===== config.mk =====
export PLATFORM = asap7
export DESIGN_NAME = adder_stim
export DESIGN_NICKNAME = d
export VERILOG_FILES = /design/src/rtl/adder_stim_pkg.sv /design/src/rtl/adder_stim_lfsr.sv /design/src/rtl/adder_stim.sv
export SDC_FILE = /design/constraint.sdc
export NUM_CORES = 1
export LEC_CHECK = 0
export BUFFER_PORTS_ARGS = -buffer_cell BUFx4_ASAP7_75t_R
export CAP_MARGIN = 5
export CORE_UTILIZATION = 40
export CORNER = TC
export CTS_BUF_LIST = BUFx4_ASAP7_75t_R BUFx8_ASAP7_75t_R BUFx16f_ASAP7_75t_R
export DETAILED_ROUTE_END_ITERATION = 12
export PLACE_DENSITY = 0.71
export SYNTH_ARGS = -nofsm -noshare
export SYNTH_HDL_FRONTEND = slang
export SYNTH_HIERARCHICAL = 1
export SYNTH_MINIMUM_KEEP_SIZE = 0
export SYNTH_SLANG_ARGS = --single-unit

===== constraint.sdc =====
# times in ps, capacitances in fF
create_clock -name clk -period 522 [get_ports clk]
set_clock_uncertainty 5 [all_clocks]
set_input_delay 0 -clock clk [delete_from_list [all_inputs] [get_ports clk]]
set_output_delay 0 -clock clk [all_outputs]
set_load 2 [all_outputs]

===== src/rtl/adder_stim_pkg.sv =====
// adder_stim shared types and constants.
// State enum, datapath widths and the LFSR feedback polynomial.
package adder_stim_pkg;

  localparam int OPW   = 16;
  localparam int SUMW  = 17;
  localparam int CNTW  = 16;
  localparam int LFSRW = 32;

  // x^32 + x^22 + x^2 + x + 1, right-shifting Galois form
  localparam logic [LFSRW-1:0] LFSR_POLY = 32'h8020_0003;

  typedef enum logic [1:0] {
    S_IDLE,
    S_RUN,
    S_DRAIN,
    S_DONE
  } state_e;

endpackage


===== src/rtl/adder_stim_lfsr.sv =====
// 32-bit Galois LFSR with synchronous load and step enable.
// Ports: clk, rst_n (async low, resets to SEED), load, en, o_state.
module adder_stim_lfsr
  import adder_stim_pkg::*;
#(
  parameter logic [LFSRW-1:0] SEED = 32'hACE1_2013
) (
  input  logic             clk,
  input  logic             rst_n,
  input  logic             load,
  input  logic             en,
  output logic [LFSRW-1:0] o_state
);

  logic [LFSRW-1:0] lfsr_q;
  logic [LFSRW-1:0] lfsr_d;

  always_comb begin
    lfsr_d = lfsr_q;
    if (load) begin
      lfsr_d = SEED;
    end else if (en) begin
      lfsr_d = {1'b0, lfsr_q[LFSRW-1:1]}
             ^ (lfsr_q[0] ? LFSR_POLY : '0);
    end
  end

  always_ff @(posedge clk or negedge rst_n) begin
    if (!rst_n) begin
      lfsr_q <= SEED;
    end else begin
      lfsr_q <= lfsr_d;
    end
  end

  assign o_state = lfsr_q;

endmodule


===== src/rtl/adder_stim.sv =====
// Adder self-test stimulus generator and checker.
// Ports: clk, rst_n, i_start, o_a/o_b out, i_sum in, o_busy, o_done, o_pass, o_err_count, o_vec_count.
module adder_stim
  import adder_stim_pkg::*;
#(
  parameter int               LATENCY     = 1,
  parameter int               NUM_VECTORS = 256,
  parameter logic [LFSRW-1:0] SEED        = 32'hACE1_2013
) (
  input  logic            clk,
  input  logic            rst_n,
  input  logic            i_start,
  output logic [OPW-1:0]  o_a,
  output logic [OPW-1:0]  o_b,
  input  logic [SUMW-1:0] i_sum,
  output logic            o_busy,
  output logic            o_done,
  output logic            o_pass,
  output logic [CNTW-1:0] o_err_count,
  output logic [CNTW-1:0] o_vec_count
);

  localparam logic [CNTW-1:0] LAST_IDX = CNTW'(NUM_VECTORS - 1);
  localparam logic [CNTW-1:0] NV       = CNTW'(NUM_VECTORS);

  // Release of reset is re-timed; assertion stays asynchronous.
  logic [1:0] rst_sync_q;
  logic [1:0] rst_sync_d;
  logic       rst_int_n;

  assign rst_sync_d = {rst_sync_q[0], 1'b1};

  always_ff @(posedge clk or negedge rst_n) begin
    if (!rst_n) begin
      rst_sync_q <= '0;
    end else begin
      rst_sync_q <= rst_sync_d;
    end
  end

  assign rst_int_n = rst_sync_q[1];

  state_e           state_q, state_d;
  logic [OPW-1:0]   a_q, a_d;
  logic [OPW-1:0]   b_q, b_d;
  logic [CNTW-1:0]  issue_cnt_q, issue_cnt_d;
  logic [CNTW-1:0]  vec_q, vec_d;
  logic [CNTW-1:0]  err_q, err_d;
  logic [LFSRW-1:0] lfsr_state;
  logic             issue;
  logic             start_go;
  logic [SUMW-1:0]  exp_now;
  logic [SUMW-1:0]  exp_dly;
  logic             cmp_vld;
  logic             mismatch;

  assign issue    = (state_q == S_RUN);
  assign start_go = i_start
                  && ((state_q == S_IDLE) || (state_q == S_DONE));

  // Operands come straight from the LFSR while issuing,
  // otherwise the last issued pair is held.
  assign o_a = issue ? lfsr_state[31:16] : a_q;
  assign o_b = issue ? lfsr_state[15:0]  : b_q;
  assign a_d = o_a;
  assign b_d = o_b;

  assign exp_now = {1'b0, o_a} + {1'b0, o_b};

  adder_stim_lfsr #(
    .SEED (SEED)
  ) u_lfsr (
    .clk     (clk),
    .rst_n   (rst_int_n),
    .load    (start_go),
    .en      (issue),
    .o_state (lfsr_state)
  );

  if (LATENCY == 0) begin : g_nodly
    assign exp_dly = exp_now;
    assign cmp_vld = issue;
  end else begin : g_dly
    logic [LATENCY-1:0]           vld_q, vld_d;
    logic [LATENCY-1:0][SUMW-1:0] exp_q, exp_d;

    always_comb begin
      vld_d[0] = issue;
      exp_d[0] = exp_now;
      for (int i = 1; i < LATENCY; i++) begin
        vld_d[i] = vld_q[i-1];
        exp_d[i] = exp_q[i-1];
      end
    end

    always_ff @(posedge clk or negedge rst_int_n) begin
      if (!rst_int_n) begin
        vld_q <= '0;
        exp_q <= '0;
      end else begin
        vld_q <= vld_d;
        exp_q <= exp_d;
      end
    end

    assign exp_dly = exp_q[LATENCY-1];
    assign cmp_vld = vld_q[LATENCY-1];
  end

  assign mismatch = cmp_vld && (i_sum != exp_dly);

  always_comb begin
    state_d = state_q;
    unique case (state_q)
      S_IDLE, S_DONE: if (i_start) state_d = S_RUN;
      S_RUN:   if (issue_cnt_q == LAST_IDX) state_d = S_DRAIN;
      S_DRAIN: if (vec_q == NV) state_d = S_DONE;
      default: state_d = S_IDLE;
    endcase
  end

  always_comb begin
    vec_d       = vec_q;
    err_d       = err_q;
    issue_cnt_d = issue_cnt_q;
    if (start_go) begin
      vec_d       = '0;
      err_d       = '0;
      issue_cnt_d = '0;
    end else begin
      if (issue) issue_cnt_d = issue_cnt_q + 1'b1;
      if (cmp_vld) begin
        vec_d = vec_q + 1'b1;
        if (mismatch && (err_q != '1)) err_d = err_q + 1'b1;
      end
    end
  end

  always_ff @(posedge clk or negedge rst_int_n) begin
    if (!rst_int_n) begin
      state_q     <= S_IDLE;
      a_q         <= '0;
      b_q         <= '0;
      issue_cnt_q <= '0;
      vec_q       <= '0;
      err_q       <= '0;
    end else begin
      state_q     <= state_d;
      a_q         <= a_d;
      b_q         <= b_d;
      issue_cnt_q <= issue_cnt_d;
      vec_q       <= vec_d;
      err_q       <= err_d;
    end
  end

  assign o_busy      = (state_q == S_RUN) || (state_q == S_DRAIN);
  assign o_done      = (state_q == S_DONE);
  assign o_pass      = (state_q == S_DONE) && (err_q == '0);
  assign o_err_count = err_q;
  assign o_vec_count = vec_q;

endmodule


==> impl_metrics.json, run 1 <==
{
  "status": "complete, no violations",
  "drtIter0Drc": 266,
  "layout_setup_ws_ps": 89.98,
  "crit_chain": "INVx2, OR3x1, OR4x1, OR3x1, OR3x1, OR2x2, AND3x1, AO21x1",
  "hold-worst-slack_ps": 5.158,
  "final_nets": 1047,
  "synth.area.top_cells": "DFFASRHQNx1 (45%), NAND2x1 (6.5%), XOR2x2 (4.9%)",
  "cap_violations": 0,
  "first_pass_iters": 4,
  "rows": 62,
  "syn2layout_area_growth_pct": 21.16,
  "rsz0062_at_grt": "false",
  "synthCells": 798,
  "fp.dieArea_sq_um": 355.5,
  "hp-class": "input port to flip-flop",
  "clk_latency_ps": 110,
  "yosys_most_used_dff": "DFFASRHQNx1",
  "pre_cts_slack_ps": 97.46,
  "grt_pass1_vias": 7027,
  "synth_area_sq_um": 113.7,
  "max_slew_margin_pct": 24.92,
  "core_sq_um": 281.1,
  "grt_first_pass_wirelength_um": 3700,
  "multi_input_area_sq_um": 54.82,
  "grt_max_degree": 83,
  "cts_root_buf": "BUFx4",
  "cts-resized-gates": 0,
  "cellLeakagePower_nw": 126.1,
  "cpMaxStageDelayCell": "DFFASRHQNx1",
  "n_fill_cell": 1433,
  "synth_top_area_share_pct": 44.70,
  "maxSlewViolCount": 0,
  "crit_arrival_ps": 523,
  "synth.most_common_cell": "DFFASRHQNx1",
  "die_h_um": 18.86,
  "finalWorstPathRequiredPeriod_ps": 432.0,
  "irDropWorstVdd_uv": 2421,
  "powerDensity_nw_per_um2": 4322,
  "use_m3_pct": 15.64,
  "endpoint_kind": "flip-flop",
  "path_max_fanout": 27,
  "async_reset_ff_share_pct": 100.0,
  "syn_avg_cell_area_sq_um": 0.1424,
  "overflow": 0,
  "numCtsBuffers": 17,
  "critPathMaxStageDelay_ps": 85,
  "worst_pin_slew_ps": 240.3,
  "via_per_inst": 6.948,
  "gp_congestion": 0.5447,
  "cp-start-kind": "flip-flop",
  "yosysSeqAreaShare_pct": 44.70,
  "yosys-top-cells-count": "DFFASRHQNx1 (134), INVx1 (109), NAND2x1 (85), AND3x1 (47), AO21x1 (46)",
  "worst_path_most_repeated_cell": "OR3x1",
  "gr-max-usage-layer": "M2",
  "synth_top_cell_by_area": "DFFASRHQNx1",
  "io_buffers": 86,
  "hpwl_um": 1729,
  "use_m4_pct": 2.082,
  "regArea_sq_um": 50.80,
  "crit_type": "flip-flop to flip-flop",
  "cts_max_path_buffers": 2,
  "setup_tns_ps": 0,
  "vias": 8080,
  "drc_errors": 0,
  "initial_core_util_pct": 40.43,
  "io_pins": 87,
  "cts_tree": "built",
  "track_usage_pct": 8.047,
  "num_antenna_cells": 0,
  "fmax_ghz": 2.315,
  "cp.required_ps": 613,
  "path_clk_slew_ps": 14,
  "hold_viol_final": 0,
  "clock-sinks": 134,
  "htreeDepth": 4,
  "synth-seq-cells": 134,
  "finalCritPeriodShare_pct": 82.76,
  "die_x_um": 18.86,
  "ant_nets": 0,
  "use_m2_pct": 20.23,
  "yosysWarningCount": 33,
  "avgRoutedWirePerCell_um": 2.034,
  "finalSetupViolations": 0,
  "finalWirelength_um": 2365,
  "drive_gt1_share_pct": 33.88,
  "synth.distinct_cells": 40
}
==> placed cells by master, fill, tap and decap left out, types with 19 or more instances in the layout <==
| cell | count |
|---|---|
| TIEHIx1 | 135 |
| DFFASRHQNx1 | 134 |
| INVx1 | 107 |
| BUFx4 | 88 |
| NAND2x1 | 85 |
| AND3x1 | 47 |
| AO21x1 | 46 |
| OA21x2 | 42 |
| OR3x1 | 37 |
| XOR2x2 | 35 |
| OA211x2 | 31 |
| XNOR2x2 | 28 |
| AND2x2 | 24 |
| OR2x2 | 23 |
| NOR2x1 | 21 |
| AND4x1 | 19 |
==> where the power goes <==
| group | switching (mW) | total (mW) | internal (mW) |
|---|---|---|---|
| Clock | 0.155 | 0.396 | 0.240 |
| Combinational | 0.0153 | 0.0225 | 0.00716 |
| Sequential | 0.000146 | 0.177 | 0.177 |
| Total | 0.171 | 0.595 | 0.424 |
==> cells by family (layout without fill, tap and decap cells) <==
| family | after synthesis | in the layout | share of synthesized area [%] |
|---|---|---|---|
| adder cells (fa/ha/maj) | 16 | 16 | 1.911 |
| flip-flops | 134 | 134 | 44.70 |
| buffers and inverters | 146 | 254 | 6.992 |
| AND/OR/NAND/NOR | 285 | 285 | 23.03 |
| AO/OA/AOI/OAI | 151 | 151 | 14.25 |
| XOR/XNOR | 64 | 64 | 9.044 |
| other | 2 | 135 | 0.07697 |
==> worst max-delay path, delay by kind of cell (launching register included) <==
family,cells,cell delay (ps)
AOI/OAI and AO/OA,1,22
buffers and inverters,1,59
DFF,1,85
and+or+nand+nor,6,248
==> metal layers <==
| layer | up-vias | part of all wire [%] | routed length [um] |
|---|---|---|---|
| M2 | 4574 | 40 | 957 |
| M6 | 0 | 0 | 0 |
| M1 | 2964 | - | - |
| M4 | 57 | 9.0 | 212 |
| M5 | 0 | 1.6 | 39 |
| M7 | - | 0 | 0 |
| M3 | 485 | 49 | 1156 |
==> registers in the layout, summed over array words and instances (netlist names) <==
register / cells
rst_sync_q: 2
exp_dly: 17
cmp_vld: 1
u_lfsr/o_state: 32
o_err_count: 16
a_q: 16
state_q: 2
b_q: 16
issue_cnt_q: 16
o_vec_count: 16
==> stage by stage <==
| step | std cells | total power, mW | utilization [%] | cell area [sq um] |
|---|---|---|---|---|
| 2_1_floorplan | 931 | 0.1956 | - | 119.5 |
| 3_3_place_gp | 1117 | 0.2019 | 46.22 | 129.9 |
| 3_5_place_dp | 1117 | 0.2020 | 46.22 | 129.9 |
| 4_1_cts | 1163 | 0.5978 | 48.98 | 137.7 |
| 5_1_grt | 1163 | 0.6110 | 48.98 | 137.7 |
| 6_report | 1163 | 0.5951 | 48.98 | 137.7 |
==> layout make-up <==
type,count,area share [%]
multi-input combinational,516,39.81
sequential,134,36.89
timing repair buffer,111,7.899
tie,135,4.288
clock buffer,19,4.003
inverter,111,3.590
tap,124,2.626
clock inverter,13,0.8895
==> timing repair <==
| action | 4_1_cts | 5_1_grt |
|---|---|---|
| setup buffers | 0 | 0 |
| hold endpoints to repair | 52 | 0 |
| hold buffers | 14 | 0 |
==> worst paths after layout <==
check | from | endpoint | slack (ps) | depth (start not counted)
worst min register to register | rst_sync_q[0] | rst_sync_q[1] | 42 | 1
max in group asynchronous | rst_sync_q[1] | o_err_count[13] | 281 | 2
min in group asynchronous | rst_n | rst_sync_q[0] | 5 | 9
worst max-delay path | state_q[1] | issue_cnt_q[15] | 90 | 8
worst min-delay path | i_sum[4] | o_err_count[15] | 5 | 6
worst max register to register | state_q[1] | issue_cnt_q[15] | 90 | 8
Note: power is estimated with default switching activity, not from simulation.
==> run 2: changes to the inputs <==
--- a/config.mk
+++ b/config.mk
@@ -11,7 +11,7 @@
 export CORNER = TC
 export CTS_BUF_LIST = BUFx4_ASAP7_75t_R BUFx8_ASAP7_75t_R BUFx16f_ASAP7_75t_R
 export DETAILED_ROUTE_END_ITERATION = 12
-export PLACE_DENSITY = 0.71
+export PLACE_DENSITY = 0.69
 export SYNTH_ARGS = -nofsm -noshare
 export SYNTH_HDL_FRONTEND = slang
 export SYNTH_HIERARCHICAL = 1
==> constraint.sdc (replaced) <==
# times in ps, capacitances in fF
create_clock -name clk -period 400 [get_ports clk]
set_clock_uncertainty 5 [all_clocks]
set_input_delay 0 -clock clk [delete_from_list [all_inputs] [get_ports clk]]
set_output_delay 0 -clock clk [all_outputs]
set_load 2 [all_outputs]
==> run 2 against run 1 <==
Compared with the run above:
- first-iteration DRC count decreased by 3.4%
- register-to-register slack got worse by 78 ps
- sequential cell count is the same
- non-clock buffer count rose by 27
- highest routed layer unchanged
- worst setup slack got worse by 78 ps
- critical path depth grew 4
==> impl_metrics.json, run 2 (synthesized netlist as in run 1, its figures left out) <==
{
  "status": "complete, no violations",
  "crit-reg2reg-launch": "state_q[1]",
  "hpwl_um": 1731,
  "finalSetupViolations": 0,
  "setup_tns_ps": 0,
  "grt_first_pass_wirelength_um": 3654,
  "final_nets": 1074,
  "r2r_end": "exp_dly[10]",
  "overflow": 0,
  "use_m3_pct": 14.82,
  "critPathMaxStageDelay_ps": 58,
  "path_clk_slew_ps": 14,
  "num_antenna_cells": 0,
  "pre_cts_slack_ps": 16.20,
  "ant_nets": 0,
  "cp.required_ps": 480,
  "grt_max_degree": 72,
  "rsz0062_at_grt": "false",
  "die_h_um": 18.86,
  "hold_start": "i_sum[4]",
  "cts_max_path_buffers": 2,
  "vias": 7991,
  "avgRoutedWirePerCell_um": 1.935,
  "crit_chain": "BUFx6f, BUFx3, AND4x1, AO21x1, INVx1, FAx1, INVx1, AO211x2, AO21x1, AND3x1, OA21x2, XNOR2x2",
  "hold-path-endpoint": "o_err_count[15]",
  "finalCritPeriodShare_pct": 97.12,
  "place_area_sq_um": 132.4,
  "clk_latency_ps": 107,
  "finalWorstPathRequiredPeriod_ps": 388.5,
  "n_fill_cell": 1422,
  "layout_setup_ws_ps": 11.52,
  "timing.critical_path.buf_inv": 4,
  "cts_root_buf": "BUFx4",
  "fp.dieArea_sq_um": 355.5,
  "initial_core_util_pct": 40.43,
  "hp-class": "input port to flip-flop",
  "cts_tree": "built",
  "irDropWorstVdd_uv": 3729,
  "use_m2_pct": 20.17,
  "track_usage_pct": 7.944,
  "maxSlewViolCount": 0,
  "cp-start-kind": "flip-flop",
  "gp_congestion": 0.5671,
  "fmax_ghz": 2.574,
  "drc_errors": 0,
  "r2r_cells": 12,
  "htreeDepth": 4,
  "hold_path_depth": 6,
  "drive_gt1_share_pct": 35.59,
  "io_pins": 87,
  "max_slew_margin_pct": 57.80,
  "die_x_um": 18.86,
  "cellLeakagePower_nw": 132.4,
  "r2r_slack_ps": 12,
  "cpMaxStageDelayCell": "DFFASRHQNx1",
  "powerDensity_nw_per_um2": 5453,
  "syn2layout_area_growth_pct": 23.41,
  "numCtsBuffers": 17,
  "fin_area_sq_um": 140.3,
  "endpoint_kind": "flip-flop",
  "gr-max-usage-layer": "M2",
  "largest_reg_flops": 32,
  "drtIter0Drc": 257,
  "path_max_fanout": 8,
  "io_buffers": 86,
  "clock-sinks": 134,
  "first_pass_iters": 4,
  "use_m4_pct": 2.201,
  "crit_type": "flip-flop to flip-flop",
  "cpLargestDelayFamily": "compound AO/OA/AOI/OAI gates",
  "worst_pin_slew_ps": 135.0,
  "crit_arrival_ps": 468,
  "mostFrequentLayoutCells": "TIEHIx1 (135), DFFASRHQNx1 (134), INVx1 (107), BUFx4 (88), NAND2x1 (84)",
  "final_common_cell": "TIEHIx1",
  "core_sq_um": 281.1,
  "grt_pass1_vias": 7066,
  "rows": 62,
  "hold_viol_final": 0,
  "finalWirelength_um": 2301,
  "cap_violations": 0,
  "via_per_inst": 6.721,
  "hold-worst-slack_ps": 1.798
}
==> run 2: timing repair <==
item                                   in CTS  in global routing
setup endpoints to repair                   0                  7
resized for setup                           0                  3
hold buffers                               14                  0
setup buffers                               0                  1
endpoints found under the hold margin      61                  0
==> run 2: per-stage QoR <==
stage	power, mW	utilization (%)	instances
6_report	0.7648	49.89	1189
5_1_grt	0.7856	49.89	1189
3_5_place_dp	0.2635	47.09	1143
4_1_cts	0.7699	49.81	1188
2_1_floorplan	0.2552	-	931
3_3_place_gp	0.2635	47.09	1143
==> run 2: worst register-to-register path, stage delays in order (launching register included) <==
cell	delay, ps
DFFASRHQNx1	58
BUFx6f	24
BUFx3	25
AND4x1	32
AO21x1	23
INVx1	15
FAx1	32
INVx1	16
AO211x2	28
AO21x1	27
AND3x1	27
OA21x2	28
XNOR2x2	28
==> run 2: how the worst max path moves through the flow <==
stage	slack, ps	from	end	cells past startpoint
2_1_floorplan	4	cmp_vld	o_vec_count[15]	8
3_3_place_gp	21	state_q[0]	exp_dly[10]	11
3_5_place_dp	16	state_q[1]	exp_dly[11]	9
4_1_cts	7	state_q[1]	exp_dly[11]	9
5_1_grt	1	state_q[1]	exp_dly[10]	12
6_report	12	state_q[1]	exp_dly[10]	12
==> run 2: metal layers <==
| metal | vias up | wire, um |
|---|---|---|
| M7 | - | 0 |
| M2 | 4477 | 957 |
| M5 | 0 | 49 |
| M4 | 62 | 198 |
| M1 | 3016 | - |
| M3 | 436 | 1095 |
| M6 | 0 | 0 |
==> run 2: final cells by class <==
cell class	instances	area [sq um]	area share (%)
Multi-Input combinational cell	516	54.88	39.13
Clock inverter	11	0.9331	0.6653
Clock buffer	20	5.686	4.054
Timing Repair Buffer	138	13.47	9.605
Tie cell	135	5.905	4.210
Inverter	111	4.972	3.545
Sequential cell	134	50.80	36.22
Tap cell	124	3.616	2.578
==> run 2: power breakdown <==
part	internal [mW]	switching, mW
Clock	0.316	0.188
Combinational	0.00950	0.0198
Sequential	0.231	0.000191
==> run 3: changes to the inputs <==
==> constraint.sdc (replaced) <==
# times in ps, capacitances in fF
create_clock -name clk -period 400 [get_ports clk]
set_clock_uncertainty 5 [all_clocks]
set_input_delay 60 -clock clk [delete_from_list [all_inputs] [get_ports clk]]
set_output_delay 60 -clock clk [all_outputs]
set_load 2 [all_outputs]
==> run 3 against run 2 <==
Compared with the run above:
- the run now ends with setup timing unresolved
- via count rose by 0.96%
- clock power fell by 2%
- final cell count rose by 1.5%
- critical path depth did not move
- clock-buffer cell count fell by 2
- largest cell class unchanged
- power fell by 1.5%
- worst setup slack got worse by 16 ps
- critical path type unchanged
- first-iteration DRC count fell by 28%
==> impl_metrics.json, run 3 (synthesized netlist as in run 1, its figures left out) <==
{
  "max_slew_margin_pct": 37.41,
  "endpoint_kind": "flip-flop",
  "violations": "setup timing",
  "place_area_sq_um": 132.3,
  "cap_violations": 0,
  "cellLeakagePower_nw": 139.6,
  "drc_errors": 0,
  "worst_path_most_repeated_cell": "INVx2",
  "clk_latency_ps": 110,
  "ant_nets": 0,
  "overflow": 0,
  "fp.dieArea_sq_um": 355.5,
  "cp-startpoint": "state_q[0]",
  "first_pass_iters": 4,
  "numCtsBuffers": 17,
  "crit-reg2reg-launch": "state_q[0]",
  "hold_viol_final": 0,
  "finalCritPeriodShare_pct": 101.2,
  "final_core_util_pct": 50.82,
  "maxSlewViolCount": 0,
  "hold-worst-slack_ps": 16.54,
  "final_nets": 1092,
  "finalSetupViolations": 5,
  "num_antenna_cells": 0,
  "die_h_um": 18.86,
  "grt_max_degree": 64,
  "htreeDepth": 4,
  "crit_chain": "INVx2, NAND2x2, INVx3, BUFx6f, OAI21x1, INVx2, BUFx3, MAJx2, AOI221x1, OR4x1, OA211x2, XNOR2x2",
  "hpwl_um": 1729,
  "worst_pin_slew_ps": 200.3,
  "grt_pass1_vias": 7202,
  "cp.required_ps": 479,
  "via_per_inst": 6.684,
  "io_buffers": 86,
  "dp.cells": 1143,
  "cts_max_path_buffers": 2,
  "initial_core_util_pct": 40.43,
  "track_usage_pct": 8.025,
  "syn2layout_area_growth_pct": 25.72,
  "timing.critical_path.buf_inv": 5,
  "avgRoutedWirePerCell_um": 1.964,
  "crit_type": "flip-flop to flip-flop",
  "cp-start-kind": "flip-flop",
  "crit_arrival_ps": 484,
  "final_common_cell": "TIEHIx1",
  "clock-sinks": 134,
  "largest_reg_flops": 32,
  "fin_area_sq_um": 142.9,
  "status": "finished, violations left",
  "core_sq_um": 281.1,
  "mostFrequentLayoutCells": "TIEHIx1 (135), DFFASRHQNx1 (134), INVx1 (100), NAND2x1 (82), BUFx4 (77)",
  "path_clk_slew_ps": 14,
  "cts_root_buf": "BUFx4",
  "powerDensity_nw_per_um2": 5273,
  "layout.cells.non_filler": 1207,
  "cpLargestDelayFamily": "buffers and inverters",
  "vias": 8068,
  "io_pins": 87,
  "layout_setup_ws_ps": -4.731,
  "die_x_um": 18.86,
  "fmax_ghz": 2.471,
  "rsz0062_at_grt": "true",
  "rows": 62,
  "cpMaxStageDelayCell": "DFFASRHQNx1",
  "grt_first_pass_wirelength_um": 3701,
  "hp-class": "input port to async pin",
  "pre_cts_slack_ps": 9.621,
  "gp_congestion": 0.5634,
  "irDropWorstVdd_uv": 3935,
  "cts_tree": "built",
  "drive_gt1_share_pct": 37.86,
  "finalWorstPathRequiredPeriod_ps": 404.7,
  "finalWirelength_um": 2370,
  "critPathMaxStageDelay_ps": 68,
  "drtIter0Drc": 186,
  "path_max_fanout": 6
}
[run 3: cell types whose count changed in the layout (fill, tap and decap cells not counted), sizes merged]
cell  change
INV       +2
BUF      +16
[run 3: cell type report]
class | instances | area (sq um)
fillers | 1410 | 138.2
multi-input cells | 516 | 55.24
flip-flops and latches | 134 | 50.80
repair buffers | 156 | 15.80
tie cells | 135 | 5.905
clock buffers | 18 | 5.409
inverters | 111 | 5.103
well taps | 124 | 3.616
clock inverters | 13 | 1.006
[run 3: worst register-to-register path, stage delays in order, from the launching register on]
cell,delay [ps]
DFFASRHQNx1,68
INVx2,26
NAND2x2,23
INVx3,21
BUFx6f,23
OAI21x1,16
INVx2,15
BUFx3,19
MAJx2,25
AOI221x1,29
OR4x1,45
OA211x2,37
XNOR2x2,29
[run 3: power breakdown]
part | internal, mW | leakage (nW) | total, mW | switching (mW)
clock | 0.305 | 9.64 | 0.494 | 0.189
sequential | 0.231 | 20.0 | 0.231 | 0.000187
combinational | 0.00888 | 110 | 0.0285 | 0.0195
total | 0.544 | 140 | 0.753 | 0.209
[run 3: per-layer routing]
metal	wire (um)	share of wire, %	up-vias	global-route usage (%)
M6	0	0	0	0
M7	0	0	-	0
M3	1132	48	430	15.02
M5	47	2.0	0	2.029
M2	992	42	4530	20.27
M1	-	-	3053	-
M4	197	8.3	55	2.169
[run 3: path summary, 6_finish.rpt]
| path | to | slack (ps) | cells past startpoint |
|---|---|---|---|
| min reg2reg | rst_sync_q[1] | 42 | 1 |
| max reg2reg | exp_dly[11] | -5 | 12 |
| max | exp_dly[11] | -5 | 12 |
| min | rst_sync_q[0] | 17 | 6 |
| max in group asynchronous | issue_cnt_q[8] | 199 | 2 |
| min in group clk | state_q[1] | 17 | 5 |
[run 3: stage by stage]
step / TNS, ps / power, mW
after global routing: -117.7 / 0.7738
after global placement: 0 / 0.2635
final: -9.017 / 0.7535
after floorplan: 0 / 0.2552
after detailed placement: 0 / 0.2635
after CTS: -5.292 / 0.7564
[run 3: timing repair]
| item | 4_1_cts | 5_1_grt |
|---|---|---|
| endpoints found under the setup margin | 28 | 33 |
| hold buffers | 6 | 2 |
| resized for setup | 21 | 28 |
| endpoints found under the hold margin | 3 | 3 |
| gates cloned | 1 | 2 |
| setup buffers | 3 | 19 |
| pin swaps | 1 | 19 |
